## config.mk

```make
export PLATFORM = asap7
export DESIGN_NAME = alu_exec_unit
export DESIGN_NICKNAME = d
export VERILOG_FILES = /design/src/rtl/alu_exec_unit.sv
export SDC_FILE = /design/constraint.sdc
export NUM_CORES = 1
export LEC_CHECK = 0
export BUFFER_PORTS_ARGS = -buffer_cell BUFx2_ASAP7_75t_R
export CORE_UTILIZATION = 45
export CORNER = TC
export DETAILED_ROUTE_END_ITERATION = 7
export GPL_TIMING_DRIVEN = 0
export HOLD_SLACK_MARGIN = 5.0
export PLACE_DENSITY = 0.7
export SLEW_MARGIN = 20
export SYNTH_ARGS = -nofsm -noshare
export SYNTH_HDL_FRONTEND = slang
export SYNTH_SLANG_ARGS = --single-unit
```

## constraint.sdc

```tcl
# times in ps, capacitances in fF
create_clock -name Clk -period 720 [get_ports Clk]
set_clock_uncertainty 15 [all_clocks]
set_input_delay 0 -clock Clk [delete_from_list [all_inputs] [get_ports Clk]]
set_output_delay 0 -clock Clk [all_outputs]
set_load 1 [all_outputs]
```

## src/rtl/alu_exec_unit.sv

```systemverilog
// Execution-stage ALU: single-cycle logic/arithmetic ops plus a 32-step
// iterative signed shift-add multiplier feeding Hi/Lo, with Start/Busy/Done handshake.
module alu_exec_unit #(
   parameter int unsigned WIDTH = 32,
   parameter int unsigned CNT_W = 6
) (
   input  logic             Clk,
   input  logic             Rst_n,
   input  logic             Start,
   input  logic [3:0]       AluS,
   input  logic [WIDTH-1:0] A,
   input  logic [WIDTH-1:0] B,
   output logic [WIDTH-1:0] Result,
   output logic             Zero,
   output logic [WIDTH-1:0] Hi,
   output logic [WIDTH-1:0] Lo,
   output logic             Busy,
   output logic             Done
);

   localparam logic [3:0] OP_AND  = 4'b0000;
   localparam logic [3:0] OP_OR   = 4'b0001;
   localparam logic [3:0] OP_ADD  = 4'b0010;
   localparam logic [3:0] OP_MULT = 4'b0011;
   localparam logic [3:0] OP_SUB  = 4'b0110;
   localparam logic [3:0] OP_SLT  = 4'b0111;

   localparam logic [CNT_W-1:0] LAST_ITER = CNT_W'(WIDTH - 1);

   typedef enum logic {S_IDLE, S_MUL} state_t;

   state_t             state, state_nxt;
   logic [WIDTH-1:0]   mcand, mplier, acc;
   logic               neg;
   logic [CNT_W-1:0]   cnt;

   logic               accept_single, accept_mul, mul_last;
   logic [WIDTH-1:0]   alu_res, abs_a, abs_b;
   logic [WIDTH:0]     addend, step_sum;
   logic [2*WIDTH-1:0] step_prod, final_prod;

   // State register
   always_ff @(posedge Clk or negedge Rst_n) begin
      if (!Rst_n) state <= S_IDLE;
      else        state <= state_nxt;
   end

   // Next-state logic
   always_comb begin
      state_nxt = state;
      unique case (state)
         S_IDLE: if (Start && AluS == OP_MULT) state_nxt = S_MUL;
         S_MUL:  if (cnt == LAST_ITER)         state_nxt = S_IDLE;
         default: state_nxt = S_IDLE;
      endcase
   end

   // FSM output decode
   always_comb begin
      accept_single = 1'b0;
      accept_mul    = 1'b0;
      mul_last      = 1'b0;
      Busy          = 1'b0;
      unique case (state)
         S_IDLE: begin
            accept_single = Start && (AluS != OP_MULT);
            accept_mul    = Start && (AluS == OP_MULT);
         end
         S_MUL: begin
            Busy     = 1'b1;
            mul_last = (cnt == LAST_ITER);
         end
         default: ;
      endcase
   end

   // Single-cycle result
   always_comb begin
      alu_res = '0;
      unique case (AluS)
         OP_AND: alu_res = A & B;
         OP_OR:  alu_res = A | B;
         OP_ADD: alu_res = A + B;
         OP_SUB: alu_res = A - B;
         OP_SLT: alu_res[0] = ($signed(A) < $signed(B));
         default: alu_res = '0;
      endcase
   end

   // Magnitudes; the most negative value maps to itself, read as unsigned
   assign abs_a = A[WIDTH-1] ? -A : A;
   assign abs_b = B[WIDTH-1] ? -B : B;

   // One shift-add step; the last step's output is folded straight into Hi/Lo
   assign addend     = mplier[0] ? {1'b0, mcand} : '0;
   assign step_sum   = {1'b0, acc} + addend;
   assign step_prod  = {step_sum, mplier[WIDTH-1:1]};
   assign final_prod = neg ? -step_prod : step_prod;

   always_ff @(posedge Clk or negedge Rst_n) begin
      if (!Rst_n) begin
         Result <= '0;
         Zero   <= 1'b1;
         Hi     <= '0;
         Lo     <= '0;
         Done   <= 1'b0;
         mcand  <= '0;
         mplier <= '0;
         acc    <= '0;
         neg    <= 1'b0;
         cnt    <= '0;
      end else begin
         Done <= 1'b0;
         if (accept_single) begin
            Result <= alu_res;
            Zero   <= (alu_res == '0);
            Done   <= 1'b1;
         end else if (accept_mul) begin
            mcand  <= abs_a;
            mplier <= abs_b;
            acc    <= '0;
            neg    <= A[WIDTH-1] ^ B[WIDTH-1];
            cnt    <= '0;
         end else if (state == S_MUL) begin
            acc    <= step_sum[WIDTH:1];
            mplier <= {step_sum[0], mplier[WIDTH-1:1]};
            cnt    <= cnt + CNT_W'(1);
            if (mul_last) begin
               Hi     <= final_prod[2*WIDTH-1:WIDTH];
               Lo     <= final_prod[WIDTH-1:0];
               Result <= final_prod[WIDTH-1:0];
               Zero   <= (final_prod[WIDTH-1:0] == '0);
               Done   <= 1'b1;
            end
         end
      end
   end

endmodule

```

# [Word-level counts from Yosys, hierarchy flattened]
# Cells that the tools add are included.
[totals] inputBits=71 out_inout_bits=99 word_cells=76 ff_bits=202
[classes] n_mux=31 magnitude_cmp=1 reduce_logical=12 addsub=7 bitwise=6 eq_ne=8
[ops] cell="32-bit 2-to-1 mux" n=11
[ops] cell="31-bit case mux with 4 select lines" n=1
[ops] cell="32-bit zero test" n=2
[ops] cell="64-bit 2-to-1 mux" n=1
[ops] cell="32-bit negator" n=2
[ops] cell="64-bit negator" n=1
[ops] cell="32-bit by 32-bit adder with 33-bit output" n=1
[ops] cell="32-bit adder" n=1
[ops] cell="32-bit AND" n=1
[ops] cell="32-bit < comparator" n=1
[ops] cell="32-bit OR" n=1
[ops] cell="32-bit subtractor" n=1
[ops] cell="1-bit 2-to-1 mux" n=14
[ops] cell="6-bit 2-to-1 mux" n=2
[ops] cell="4-bit by 2-bit == test with 1-bit output (second input constant)" n=2
[ops] cell="4-bit by 3-bit == test with 1-bit output (second input constant)" n=2
[ops] cell="6-bit by 1-bit adder with 6-bit output (second input constant)" n=1
[ops] cell="6-bit by 5-bit == test with 1-bit output (second input constant)" n=1
[ops] cell="2-bit nonzero test" n=3
[ops] cell="1-bit case mux with 5 select lines" n=1
[ops] cell="4-bit by 1-bit == test with 1-bit output (second input constant)" n=1
[ops] cell="4-bit zero test" n=1
[ops] cell="4-bit by 2-bit != test with 1-bit output (second input constant)" n=1
[ops] cell="2-bit AND reduction" n=2
[ops] cell="7 further kinds" n=10

# [Depth between registers and ports, before layout]
# Gate-level depths: netlist of the first run.
[logic_depth] word_depth=9 depth_mapped=21 mapped_depth_nobuf=15

# [Worst setup path before layout of the first run]
# OpenSTA, ideal clock, no wires.
[synth_timing] path_type="reg-to-reg" from="register mplier[0]" to="register Hi[31]" setup_slack_ps=-85.0 path_buffers=7 t_arrival_ps=766.6 path_stages_with_launch=22 setup_ps=23.4 required_ps=681.6 cell_sequence="DFFASRHQNx1 -> BUFx2 -> BUFx2 -> BUFx2 -> BUFx2 -> BUFx2 -> BUFx2 -> NOR2x1 -> FAx1 -> OA21x2 -> OR3x1 -> AO33x2 -> BUFx2 -> AO21x1 -> XNOR2x2 -> AND2x2 -> AND4x1 -> AND5x1 -> AND4x1 -> AO31x2 -> XNOR2x2 -> AOI21x1"
[synth_via] elab_chain_len=4
[synth_lines] element="from (decl)" line="33" rtl="logic [WIDTH-1:0] mcand, mplier, acc;"
[synth_lines] element="from (signal assigned)" line="120" rtl="mplier <= abs_b;"
[synth_lines] element="from (signal assigned)" line="126" rtl="mplier <= {step_sum[0], mplier[WIDTH-1:1]};"
[synth_lines] element="32-bit 2-to-1 mux *" line="95" rtl="assign addend = mplier[0] ? {1'b0, mcand} : '0;"
[synth_lines] element="32-bit by 32-bit adder with 33-bit output *" line="96" rtl="assign step_sum = {1'b0, acc} + addend;"
[synth_lines] element="64-bit negator" line="98" rtl="assign final_prod = neg ? -step_prod : step_prod;"
[synth_lines] element="64-bit 2-to-1 mux *" line="98"
[synth_lines] element="to (signal assigned)" line="129" rtl="Hi <= final_prod[2*WIDTH-1:WIDTH];"
[synth_lines] element="to (decl)" line="15" rtl="output logic [WIDTH-1:0] Hi,"
# Mark *: on every way between the ends. The rest lies on a longest branch, timed or not.
# A chain may end at the register's enable or synchronous reset.

# [Worst setup path in the final report of the first run]
# Ends and elaborated chain as after synthesis.

==> metrics.log, run 1 <==
INFO  metric number_of_remaining_drc_errors = 0
INFO  metric post_synth_top_cells = AO21x1_ASAP7_75t_R (236), INVx1_ASAP7_75t_R (235), DFFASRHQNx1_ASAP7_75t_R (202), XNOR2x2_ASAP7_75t_R (202), BUFx2_ASAP7_75t_R (195)
INFO  metric final_setup_fails = 0
INFO  metric grt_start_max_net_pins = 80
INFO  metric n_antenna_cell = 0
INFO  metric drt_wl_total = ~9600 um
INFO  metric design.portCount = 170
INFO  metric routed_via_density = roughly 8.3
INFO  metric routed_wire_length_per_instance = about 2.9 um
INFO  metric iter_0_drt_violations = between 700 and 800
INFO  metric drt-m2-wl = 3150 um
INFO  metric synth_ff_type = DFFASRHQNx1_ASAP7_75t_R
INFO  metric first_pass_iters = 6
INFO  metric cp_slowest_stage_delay = 67 ps
INFO  metric synth_top_area_share = 24.4%
INFO  metric grt-ovfl-total = 0
INFO  metric final_min_period_over_clock_period = 98.0%
INFO  metric setup.worst_path.start_class = register
INFO  metric routed-wl-m3 = 4710 um
INFO  metric most_used_standard_cell_by_instance_count_after_synthesis = AO21x1_ASAP7_75t_R
INFO  metric pwrdens = 8820 nW/um^2
INFO  metric cp_max_fo = 37
INFO  metric utilization = 52.1%
INFO  metric peakVddDrop = about 5000 uV
INFO  metric p_leak = 265 nW
INFO  metric post_synthesis_sequential_area_ratio = 24.4%
INFO  metric m4RoutedLength = about 1400 um
INFO  metric avg_cell_area_syn = 0.126 um^2
INFO  metric synth_largest_area_cell = DFFASRHQNx1_ASAP7_75t_R
INFO  metric worst_case_setup_slack_after_placement = -59.6 ps
INFO  metric largest_cells_by_area_after_synthesis = DFFASRHQNx1_ASAP7_75t_R (24%), XNOR2x2_ASAP7_75t_R (10%), AO21x1_ASAP7_75t_R (6.6%)
INFO  metric final.setup.worst_slack = 14.4 ps
INFO  metric grt_pass1_wl = 13,900 um
INFO  metric clk_root_buffer_cell = BUFx8_ASAP7_75t_R
INFO  metric routabilityCongestion = 0.633
INFO  metric critPathSlowestCell = DFFASRHQNx1_ASAP7_75t_R
INFO  metric switching_share = 44.0%
INFO  metric clock_sink_count = 202
INFO  metric antenna_left = 0
INFO  metric clock_path_buffers = 3
INFO  metric placement_rows = 97
INFO  metric path_delay_family = simple AND/OR/NAND/NOR gates
INFO  metric timing.fmax = 1.42 GHz
INFO  metric clkLatencyLatePin = 85 ps
INFO  metric worstSetupPathType = reg2reg
INFO  metric synth_seq_cells = 202
INFO  metric synthesis.instances = 2,496
INFO  metric power_frac_clock = 8.0%
INFO  metric period_minus_slack = just over 700 ps
INFO  metric number_of_max_cap_violations = 0
INFO  metric crit_cells = 18
INFO  metric area.growth.synth_to_final = 14.5%
INFO  metric hold_violation_count_in_the_final_report = 0
INFO  metric portion_of_total_power_attributed_to_combinational_logic = 72.3%
INFO  metric fin_area = 359 um^2
INFO  metric seq_power_share = approximately 20%
INFO  metric cellInternalPower = 1.77 mW
INFO  metric fin_nets = 3,101
INFO  metric initial_core_util = 45.4%
INFO  metric setup.worst_path.end_class = register
INFO  metric cts_tree = done
INFO  metric path_buf_inv = 5
INFO  metric detailedPlacementHpwl = 7650 um
INFO  metric track_usage = around 14%
INFO  metric vias_in_the_first_global_route = 23,709
INFO  metric clkTransAtPathRegs = between 15 and 20 ps
INFO  metric filler_cell_count = 3,586
INFO  metric die-height = 28.4 um
INFO  metric hold_path_class = in2async
INFO  metric post_synth_instance_area = between 300 and 400 um^2
INFO  metric ctsHtreeMaxLevel = 1
INFO  metric netlist-cell-type-count = slightly above 40
INFO  metric crit_arrival = roughly 750 ps
INFO  metric critPathRequiredTime = ~770 ps
INFO  metric path_cells = BUFx6f > BUFx4f > BUFx6f > NOR2x1 > FAx1 > BUFx3 > OR4x1 > AO33x2 > BUFx3 > AO21x1 > XNOR2x2 > AND2x2 > AND4x2 > AND5x2 > AND4x2 > AO31x2 > XNOR2x2 > AOI21x1
INFO  metric final_max_slew_viol_count = 0
INFO  metric yosysWarnings = 1
INFO  metric portBuffers = 137
INFO  metric grt_setup_unrepaired = false
INFO  metric floorplan.core_area = between 600 and 700 um^2
INFO  metric vias = 27,283
INFO  metric slew-limit-headroom = 41.9%
INFO  metric run_status = complete, no violations
INFO  metric r2r_cells = 18
INFO  metric design.die.area = between 800 and 900 um^2
INFO  metric worst_slew_pin_slew = 186 ps
INFO  metric p_switching = approximately 1.4 mW
INFO  metric floorplan.die.width = 28.4 um
INFO  metric tritoncts.num_buffers = 13
INFO  metric postPlaceCellArea = ~340 um^2
INFO  metric async_flop_share = 100%
INFO  metric layout-drive-gt1-share = between 40% and 50%
INFO  metric fin_tns_setup = 0 ps
[layer usage]
metal / vias up / share of wire, % / global-route usage [%]
M4: 242 / 14 / 3.69
M7: - / 0 / 0
M2: 15090 / 33 / 31.7
M3: 2348 / 49 / 29.0
M5: 10 / 3.3 / 2.95
M1: 9593 / - / -
M6: 0 / 0.063 / 0
[final cells by class]
class | count | area (um^2) | area share [%]
Tie cell | 202 | 8.84 | 2.46
Inverter | 235 | 10.3 | 2.86
Sequential cell | 202 | 76.6 | 21.3
Timing Repair Buffer | 318 | 24.7 | 6.87
Clock buffer | 18 | 4.43 | 1.23
Multi-Input combinational cell | 1863 | 213 | 59.2
Buffer | 192 | 14.2 | 3.95
Tap cell | 243 | 7.09 | 1.97
Clock inverter | 4 | 0.408 | 0.114
[cell usage in the layout, fill, tap and decap left out, types with 11 or more instances in the layout]
cell and count:
OAI22x1_ASAP7_75t_R 31, XNOR2x2_ASAP7_75t_R 202, DFFASRHQNx1_ASAP7_75t_R 202, XOR2x2_ASAP7_75t_R 65, OR3x1_ASAP7_75t_R 89, AO221x1_ASAP7_75t_R 37, MAJx2_ASAP7_75t_R 85, AND3x1_ASAP7_75t_R 94
INVx1_ASAP7_75t_R 235, AO32x1_ASAP7_75t_R 22, AO31x2_ASAP7_75t_R 20, AO22x1_ASAP7_75t_R 14, OR5x1_ASAP7_75t_R 32, AOI22x1_ASAP7_75t_R 16, NOR2x1_ASAP7_75t_R 92, BUFx2_ASAP7_75t_R 498
AOI211x1_ASAP7_75t_R 15, NAND3x1_ASAP7_75t_R 11, OA21x2_ASAP7_75t_R 130, AND2x2_ASAP7_75t_R 169, AO21x1_ASAP7_75t_R 236, NAND2x1_ASAP7_75t_R 116, AO211x2_ASAP7_75t_R 13, TIEHIx1_ASAP7_75t_R 202
OAI21x1_ASAP7_75t_R 52, BUFx16f_ASAP7_75t_R 12, OR2x2_ASAP7_75t_R 72, OA211x2_ASAP7_75t_R 57, AO33x2_ASAP7_75t_R 12, OR4x1_ASAP7_75t_R 35, AND4x1_ASAP7_75t_R 40, AOI21x1_ASAP7_75t_R 55
[worst paths after layout]
| check | startpoint | end | slack [ps] |
|---|---|---|---|
| worst max-delay path | mplier[0]$_DFFE_PN0P_ | Hi[31]$_DFFE_PN0P_ | 14 |
| worst min-delay path | Rst_n | Lo[2]$_DFFE_PN0P_ | 6 |
| worst max register to register | mplier[0]$_DFFE_PN0P_ | Hi[31]$_DFFE_PN0P_ | 14 |
| worst min register to register | Lo[24]$_DFFE_PN0P_ | Lo[24]$_DFFE_PN0P_ | 42 |
| max in group asynchronous | Rst_n | Zero$_DFFE_PN1P_ | 569 |
| min in group Clk | B[16] | Result[16]$_DFFE_PN0P_ | 7 |
[power groups by stage]
stage / registers [mW] / logic, mW / clock network (mW)
floorplan: 0.613 / 1.87 / 0
global placement: 0.628 / 2.22 / 0
detailed placement: 0.629 / 2.24 / 0
CTS: 0.622 / 2.27 / 0.253
global route: 0.630 / 2.37 / 0.262
finish: 0.623 / 2.29 / 0.254
[cell families (layout without fill, tap and decap cells)]
family                   Yosys count  after routing  synth area share (%)
buffers and inverters            430            767                  7.81
AO/OA/AOI/OAI                    736            736                  27.6
other                              1            202                0.0139
adder cells (fa/ha/maj)           88             88                  3.75
XOR/XNOR                         267            267                  13.7
flip-flops                       202            202                  24.4
AND/OR/NAND/NOR                  772            772                  22.7
[flip-flops by register name (all words and copies together) (netlist names)]
signal	cells
state	1
Result	32
mplier	32
Done	1
acc	32
Zero	1
mcand	32
Lo	32
Hi	32
cnt	6
neg	1
[worst min-delay path, cell delays in order]
cell and delay (ps):
BUFx2_ASAP7_75t_R 13, BUFx2_ASAP7_75t_R 16, BUFx2_ASAP7_75t_R 16, BUFx8_ASAP7_75t_R 20, BUFx2_ASAP7_75t_R 17, BUFx8_ASAP7_75t_R 23
BUFx24_ASAP7_75t_R 27
[per-stage QoR]
stage,hold slack (ps),total power [mW],std cells
detailed placement,-6.19,2.87,3079
global placement,33.3,2.85,3077
CTS,5.06,3.15,3275
finish,5.73,3.17,3277
global route,6.61,3.26,3277
floorplan,-41.7,2.48,2697
[what timing repair did]
item	CTS	global route
hold endpoints to repair	288	0
hold buffers	173	0
endpoints found under the setup margin	14	0
setup buffers	4	0
(Power assumes the default switching activity.)
==> run 2, diff against run 1 <==
HOLD_SLACK_MARGIN = 6.0   (was 5.0)
==> run 2 against run 1 <==
Effect of this change:
- sequential power about the same
- hold slack better by 0.10 ps
- register-to-register slack about the same
- non-clock buffer count grew 10
- critical path depth stayed put
- final area grew 0.22%
- die area is the same
- largest cell class unchanged
- clock-buffer cell count stayed put
==> metrics.log, run 2 (same netlist as run 1, synthesis figures left out) <==
INFO  metric setup.worst_path.end_class = register (unchanged)
INFO  metric floorplan.die.width = 28.4 um (unchanged)
INFO  metric iter_0_drt_violations = 817 (was 781)
INFO  metric r2r-start = mplier[0]$_DFFE_PN0P_ (unchanged)
INFO  metric hold_path_class = in2async (unchanged)
INFO  metric placement_rows = 97 (unchanged)
INFO  metric portBuffers = 137 (unchanged)
INFO  metric clock_path_buffers = 3 (unchanged)
INFO  metric antenna_left = 0 (unchanged)
INFO  metric worst_slew_pin_slew = 202 ps (was 186 ps)
INFO  metric commonest_cells_after_routing_fill_and_taps_aside = BUFx2_ASAP7_75t_R (507), AO21x1_ASAP7_75t_R (236), INVx1_ASAP7_75t_R (235) (was BUFx2_ASAP7_75t_R (498), AO21x1_ASAP7_75t_R (236), INVx1_ASAP7_75t_R (235))
INFO  metric m3_usage = 29.0% (about the same)
INFO  metric first_pass_iters = 4 (was 6)
INFO  metric final_min_period_over_clock_period = 98.1% (was 98.0%)
INFO  metric final_setup_fails = 0 (unchanged)
INFO  metric regArea = 76.6 um^2 (unchanged)
INFO  metric pwrdens = 8810 nW/um^2 (was 8820 nW/um^2)
INFO  metric fin_nets = 3,111 (was 3,101)
INFO  metric grt.m4_usage = 3.69% (unchanged)
INFO  metric number_of_remaining_drc_errors = 0 (unchanged)
INFO  metric vias = 27,358 (was 27,283)
INFO  metric layout-drive-gt1-share = 45.6% (was 45.5%)
INFO  metric clock_sink_count = 202 (unchanged)
INFO  metric routed_wire_length_per_instance = 2.92 um (about the same)
INFO  metric clkTransAtPathRegs = 16 ps (about the same)
INFO  metric cts_tree = done (unchanged)
INFO  metric slew-limit-headroom = 36.8% (was 41.9%)
INFO  metric clk_root_buffer_cell = BUFx8_ASAP7_75t_R (unchanged)
INFO  metric initial_core_util = 45.4% (unchanged)
INFO  metric drt_wl_total = 9600 um (was 9560 um)
INFO  metric critPathRequiredTime = 767 ps (about the same)
INFO  metric tritoncts.num_buffers = 13 (unchanged)
INFO  metric floorplan.core_area = 690 um^2 (unchanged)
INFO  metric grt_start_max_net_pins = 80 (unchanged)
INFO  metric vias_in_the_first_global_route = 23,776 (was 23,709)
INFO  metric number_of_max_cap_violations = 0 (unchanged)
INFO  metric use_m2 = 31.8% (was 31.7%)
INFO  metric grt_pass1_wl = 13,900 um (about the same)
INFO  metric grt-ovfl-total = 0 (unchanged)
INFO  metric final.hold.worst_slack = 5.83 ps (was 5.73 ps)
INFO  metric crit_arrival = 753 ps (was 752 ps)
INFO  metric cp-startpoint = mplier[0]$_DFFE_PN0P_ (unchanged)
INFO  metric global_route.peak_usage_layer = M2 (unchanged)
INFO  metric multi_input_gate_area_in_the_final_layout = 213 um^2 (unchanged)
INFO  metric postPlaceCellArea = 341 um^2 (unchanged)
INFO  metric run_status = complete, no violations (unchanged)
INFO  metric routabilityCongestion = 0.633 (unchanged)
INFO  metric period_minus_slack = 706 ps (about the same)
INFO  metric ctsHtreeMaxLevel = 1 (unchanged)
INFO  metric most_common_library_cell_in_the_layout_ignoring_fill_and_taps = BUFx2_ASAP7_75t_R (unchanged)
INFO  metric final.setup.worst_slack = 13.8 ps (was 14.4 ps)
INFO  metric routed_via_density = 8.32 (was 8.33)
INFO  metric filler_cell_count = 3,593 (was 3,586)
INFO  metric detailedPlacementHpwl = 7650 um (unchanged)
INFO  metric hold_violation_count_in_the_final_report = 0 (unchanged)
INFO  metric final_max_slew_viol_count = 0 (unchanged)
INFO  metric die-height = 28.4 um (unchanged)
INFO  metric cp_max_fo = 37 (unchanged)
INFO  metric p_leak = 266 nW (was 265 nW)
INFO  metric timing.fmax = 1.42 GHz (about the same)
INFO  metric grt_setup_unrepaired = false (unchanged)
INFO  metric peakVddDrop = 4980 uV (was 4990 uV)
INFO  metric area.growth.synth_to_final = 14.8% (was 14.5%)
INFO  metric n_antenna_cell = 0 (unchanged)
INFO  metric track_usage = 13.9% (was 13.8%)
INFO  metric worst_case_setup_slack_after_placement = -59.6 ps (unchanged)
INFO  metric clkLatencyLatePin = 85 ps (about the same)
INFO  metric setup.worst_path.start_class = register (unchanged)
INFO  metric worstSetupPathType = reg2reg (unchanged)
INFO  metric fin_area = 360 um^2 (was 359 um^2)
INFO  metric design.die.area = 807 um^2 (unchanged)
INFO  metric design.portCount = 170 (unchanged)
[run 2: timing repair]
item | 4_1_cts | 5_1_grt
pin swaps | 2 | 1
hold buffers | 182 | 0
hold endpoints to repair | 291 | 0
setup endpoints to repair | 14 | 1
setup buffers | 4 | 1
[run 2: final cells by class]
type | instances | share of cell area (%)
Buffer | 192 | 3.96
Clock buffer | 18 | 1.23
Tap cell | 243 | 1.97
Timing Repair Buffer | 328 | 7.06
Tie cell | 202 | 2.45
Clock inverter | 4 | 0.113
Inverter | 235 | 2.85
Sequential cell | 202 | 21.3
Multi-Input combinational cell | 1863 | 59.1
[run 2: worst paths after layout]
check,endpoint,cells after the start,slack [ps]
max,Hi[31]$_DFFE_PN0P_,18,14
min,Lo[2]$_DFFE_PN0P_,7,6
max reg2reg,Hi[31]$_DFFE_PN0P_,18,14
min reg2reg,Lo[24]$_DFFE_PN0P_,1,42
max in group asynchronous,Zero$_DFFE_PN1P_,7,564
min in group Clk,Result[12]$_DFFE_PN0P_,6,7
[run 2: per-layer routing]
metal / part of all wire [%] / wire [um]
M2: 33 / 3130
M3: 49 / 4740
M4: 15 / 1410
M5: 3.3 / 316
M6: 0.052 / 5
M7: 0 / 0
[run 2: critical path, cell delays in order, from the launching register on]
cell                     delay [ps]
DFFASRHQNx1_ASAP7_75t_R          67
BUFx6f_ASAP7_75t_R               26
BUFx4f_ASAP7_75t_R               26
BUFx10_ASAP7_75t_R               39
NOR2x1_ASAP7_75t_R               22
FAx1_ASAP7_75t_R                 40
BUFx3_ASAP7_75t_R                32
OR4x1_ASAP7_75t_R                41
AO33x2_ASAP7_75t_R               41
BUFx3_ASAP7_75t_R                24
AO21x1_ASAP7_75t_R               25
XNOR2x2_ASAP7_75t_R              37
AND2x2_ASAP7_75t_R               28
AND4x2_ASAP7_75t_R               45
AND5x2_ASAP7_75t_R               50
AND4x2_ASAP7_75t_R               46
AO31x2_ASAP7_75t_R               24
XNOR2x2_ASAP7_75t_R              35
AOI21x1_ASAP7_75t_R              11
[run 2: per-stage QoR]
| step | std cells | total power, mW | TNS, ps | util, % |
|---|---|---|---|---|
| after global routing | 3287 | 3.26 | 0 | 52.2 |
| after global placement | 3077 | 2.85 | -261 | 49.3 |
| after floorplan | 2697 | 2.48 | 0 | - |
| after CTS | 3284 | 3.15 | 0 | 52.1 |
| after detailed placement | 3079 | 2.87 | -320 | 49.4 |
| final | 3287 | 3.17 | 0 | 52.2 |
[run 2: power by group]
| part | switching [mW] | total (mW) | internal (mW) |
|---|---|---|---|
| logic | 1.18 | 2.30 | 1.12 |
| clock network | 0.124 | 0.255 | 0.131 |
| registers | 0.0972 | 0.623 | 0.526 |
==> run 3, diff against run 2 <==
CTS_BUF_LIST = BUFx8_ASAP7_75t_R   (was unset)
==> run 3 against run 2 <==
Effect of this change:
- die area stayed put
- core utilization increased by 0.27 points
- hold slack gained 1.9 ps
- sequential cell count unchanged
- critical endpoint unchanged
==> metrics.log, run 3 (same netlist as run 1, synthesis figures left out) <==
INFO  metric cp-startpoint = mplier[0]$_DFFE_PN0P_ (unchanged)
INFO  metric track_usage = 14.0% (was 13.9%)
INFO  metric setup.worst_path.end_class = register (unchanged)
INFO  metric portBuffers = 137 (unchanged)
INFO  metric hold_path_class = in2reg (was in2async)
INFO  metric routed_wire_length_per_instance = 2.91 um (was 2.92 um)
INFO  metric slew-limit-headroom = 31.0% (was 36.8%)
INFO  metric design.portCount = 170 (unchanged)
INFO  metric grt_start_max_net_pins = 80 (unchanged)
INFO  metric fin_tns_setup = 0 ps (unchanged)
INFO  metric m4RoutedLength = 1410 um (about the same)
INFO  metric postPlaceCellArea = 341 um^2 (unchanged)
INFO  metric vias = 27,497 (was 27,358)
INFO  metric final_min_period_over_clock_period = 98.0% (was 98.1%)
INFO  metric r2r-start = mplier[0]$_DFFE_PN0P_ (unchanged)
INFO  metric layout-drive-gt1-share = 45.9% (was 45.6%)
INFO  metric p_leak = 268 nW (was 266 nW)
INFO  metric floorplan.core_area = 690 um^2 (unchanged)
INFO  metric run_status = complete, no violations (unchanged)
INFO  metric routed-wl-m3 = 4750 um (was 4740 um)
INFO  metric period_minus_slack = 706 ps (about the same)
INFO  metric crit_arrival = 754 ps (was 753 ps)
INFO  metric first_pass_iters = 5 (was 4)
INFO  metric detailedPlacementHpwl = 7650 um (unchanged)
INFO  metric cts_tree = done (unchanged)
INFO  metric area.growth.synth_to_final = 15.4% (was 14.8%)
INFO  metric clk_root_buffer_cell = BUFx8_ASAP7_75t_R (unchanged)
INFO  metric utilization = 52.4% (was 52.2%)
INFO  metric tritoncts.num_buffers = 25 (was 13)
INFO  metric initial_core_util = 45.4% (unchanged)
INFO  metric worstSetupEndpoint = Hi[31]$_DFFE_PN0P_ (unchanged)
INFO  metric dr.max_layer_used = M6
INFO  metric die-height = 28.4 um (unchanged)
INFO  metric drt_wl_total = 9640 um (was 9600 um)
INFO  metric clkLatencyLatePin = 85 ps (about the same)
INFO  metric ctsHtreeMaxLevel = 1 (unchanged)
INFO  metric drt-m2-wl = 3140 um (was 3130 um)
INFO  metric worst_slew_pin_slew = 221 ps (was 202 ps)
INFO  metric cp_max_fo = 37 (unchanged)
INFO  metric floorplan.die.width = 28.4 um (unchanged)
INFO  metric r2r-end = Hi[31]$_DFFE_PN0P_ (unchanged)
INFO  metric clock_path_buffers = 3 (unchanged)
INFO  metric final_max_slew_viol_count = 0 (unchanged)
INFO  metric number_of_max_cap_violations = 0 (unchanged)
INFO  metric clock_sink_count = 202 (unchanged)
INFO  metric iter_0_drt_violations = 745 (was 817)
INFO  metric clkTransAtPathRegs = 16 ps (about the same)
INFO  metric routabilityCongestion = 0.633 (unchanged)
INFO  metric n_antenna_cell = 0 (unchanged)
INFO  metric vias_in_the_first_global_route = 23,979 (was 23,776)
INFO  metric grt_setup_unrepaired = false (unchanged)
INFO  metric dp_cells = 3,079 (unchanged)
INFO  metric fin_nets = 3,132 (was 3,111)
INFO  metric commonest_cells_after_routing_fill_and_taps_aside = BUFx2_ASAP7_75t_R (515), INVx1_ASAP7_75t_R (242), AO21x1_ASAP7_75t_R (236) (was BUFx2_ASAP7_75t_R (507), AO21x1_ASAP7_75t_R (236), INVx1_ASAP7_75t_R (235))
INFO  metric placement_rows = 97 (unchanged)
INFO  metric grt_pass1_wl = 14,000 um (was 13,900 um)
INFO  metric timing.fmax = 1.42 GHz (about the same)
INFO  metric design.die.area = 807 um^2 (unchanged)
INFO  metric instances_no_fill = 3,316 (was 3,287)
INFO  metric final.hold.worst_slack = 7.70 ps (was 5.83 ps)
INFO  metric fin_area = 362 um^2 (was 360 um^2)
INFO  metric setup.reg_to_reg.worst_slack = 14 ps (about the same)
INFO  metric final_setup_fails = 0 (unchanged)
INFO  metric antenna_left = 0 (unchanged)
INFO  metric pwrdens = 8840 nW/um^2 (was 8810 nW/um^2)
INFO  metric grt-ovfl-total = 0 (unchanged)
INFO  metric peakVddDrop = 4230 uV (was 4980 uV)
INFO  metric setup.worst_path.start_class = register (unchanged)
INFO  metric routed_via_density = 8.29 (was 8.32)
INFO  metric r2r_cells = 18 (unchanged)
INFO  metric worstSetupPathType = reg2reg (unchanged)
INFO  metric hold_violation_count_in_the_final_report = 0 (unchanged)
INFO  metric number_of_remaining_drc_errors = 0 (unchanged)
INFO  metric critPathRequiredTime = 769 ps (was 767 ps)
INFO  metric most_common_library_cell_in_the_layout_ignoring_fill_and_taps = BUFx2_ASAP7_75t_R (unchanged)
==> run 3: cell count changes in the layout (fill, tap and decap cells not counted) <==
cell                 before  now
BUFx3_ASAP7_75t_R         6    5
INVx2_ASAP7_75t_R         0    1
BUFx10_ASAP7_75t_R        2    0
INVx4_ASAP7_75t_R         1    0
INVx8_ASAP7_75t_R         1    0
BUFx6f_ASAP7_75t_R        1    2
BUFx2_ASAP7_75t_R       507  515
BUFx8_ASAP7_75t_R         7   34
INVx1_ASAP7_75t_R       235  242
BUFx16f_ASAP7_75t_R      12    2
==> run 3: timing repair <==
action                                  4_1_cts  5_1_grt
hold buffers                                192        0
endpoints found under the setup margin       14        0
endpoints found under the hold margin       291        0
setup buffers                                 4        0
==> run 3: worst min path at each step <==
stage / end / from / cells after the start / slack [ps]
2_1_floorplan: Zero$_DFFE_PN1P_ / Rst_n / 0 / -42
3_3_place_gp: mcand[30]$_DFFE_PN0P_ / A[30] / 3 / 33
3_5_place_dp: acc[14]$_DFFE_PN0P_ / Rst_n / 1 / -6
4_1_cts: mcand[25]$_DFFE_PN0P_ / A[25] / 5 / 6
5_1_grt: mcand[13]$_DFFE_PN0P_ / A[13] / 5 / 9
6_report: Result[12]$_DFFE_PN0P_ / B[12] / 6 / 8
==> run 3: critical path, cell delays in order, from the launching register on <==
cell and delay, ps:
DFFASRHQNx1_ASAP7_75t_R 67, BUFx6f_ASAP7_75t_R 26, BUFx4f_ASAP7_75t_R 25, BUFx6f_ASAP7_75t_R 39, NOR2x1_ASAP7_75t_R 22, FAx1_ASAP7_75t_R 40
BUFx3_ASAP7_75t_R 32, OR4x1_ASAP7_75t_R 41, AO33x2_ASAP7_75t_R 41, BUFx3_ASAP7_75t_R 24, AO21x1_ASAP7_75t_R 25, XNOR2x2_ASAP7_75t_R 38
AND2x2_ASAP7_75t_R 28, AND4x2_ASAP7_75t_R 45, AND5x2_ASAP7_75t_R 50, AND4x2_ASAP7_75t_R 46, AO31x2_ASAP7_75t_R 24, XNOR2x2_ASAP7_75t_R 35
AOI21x1_ASAP7_75t_R 11
==> run 3: through the flow <==
| stage | total power [mW] | worst slack [ps] |
|---|---|---|
| finish | 3.20 | 14.3 |
| global route | 3.29 | 1.87 |
| CTS | 3.17 | 24.2 |
| detailed placement | 2.87 | -59.6 |
| global placement | 2.85 | -53.7 |
| floorplan | 2.48 | 1.20 |
==> run 3: power by group <==
group	internal [mW]	switching (mW)
registers	0.527	0.0973
logic	1.12	1.18
clock network	0.153	0.123
==> run 3: layout make-up <==
type | count | area [um^2]
well taps | 243 | 7.09
clock buffers | 32 | 5.60
inverters | 235 | 10.3
tie cells | 202 | 8.84
repair buffers | 337 | 26.1
multi-input cells | 1863 | 213
clock inverters | 10 | 0.539
flip-flops and latches | 202 | 76.6
plain buffers | 192 | 14.2
fillers | 3583 | 328
==> run 3: per-layer routing <==
layer,up-vias,global-route usage (%)
M4,266,3.64
M1,9663,-
M5,6,3.04
M2,15146,31.9
M6,0,0
M3,2416,29.3
M7,-,0
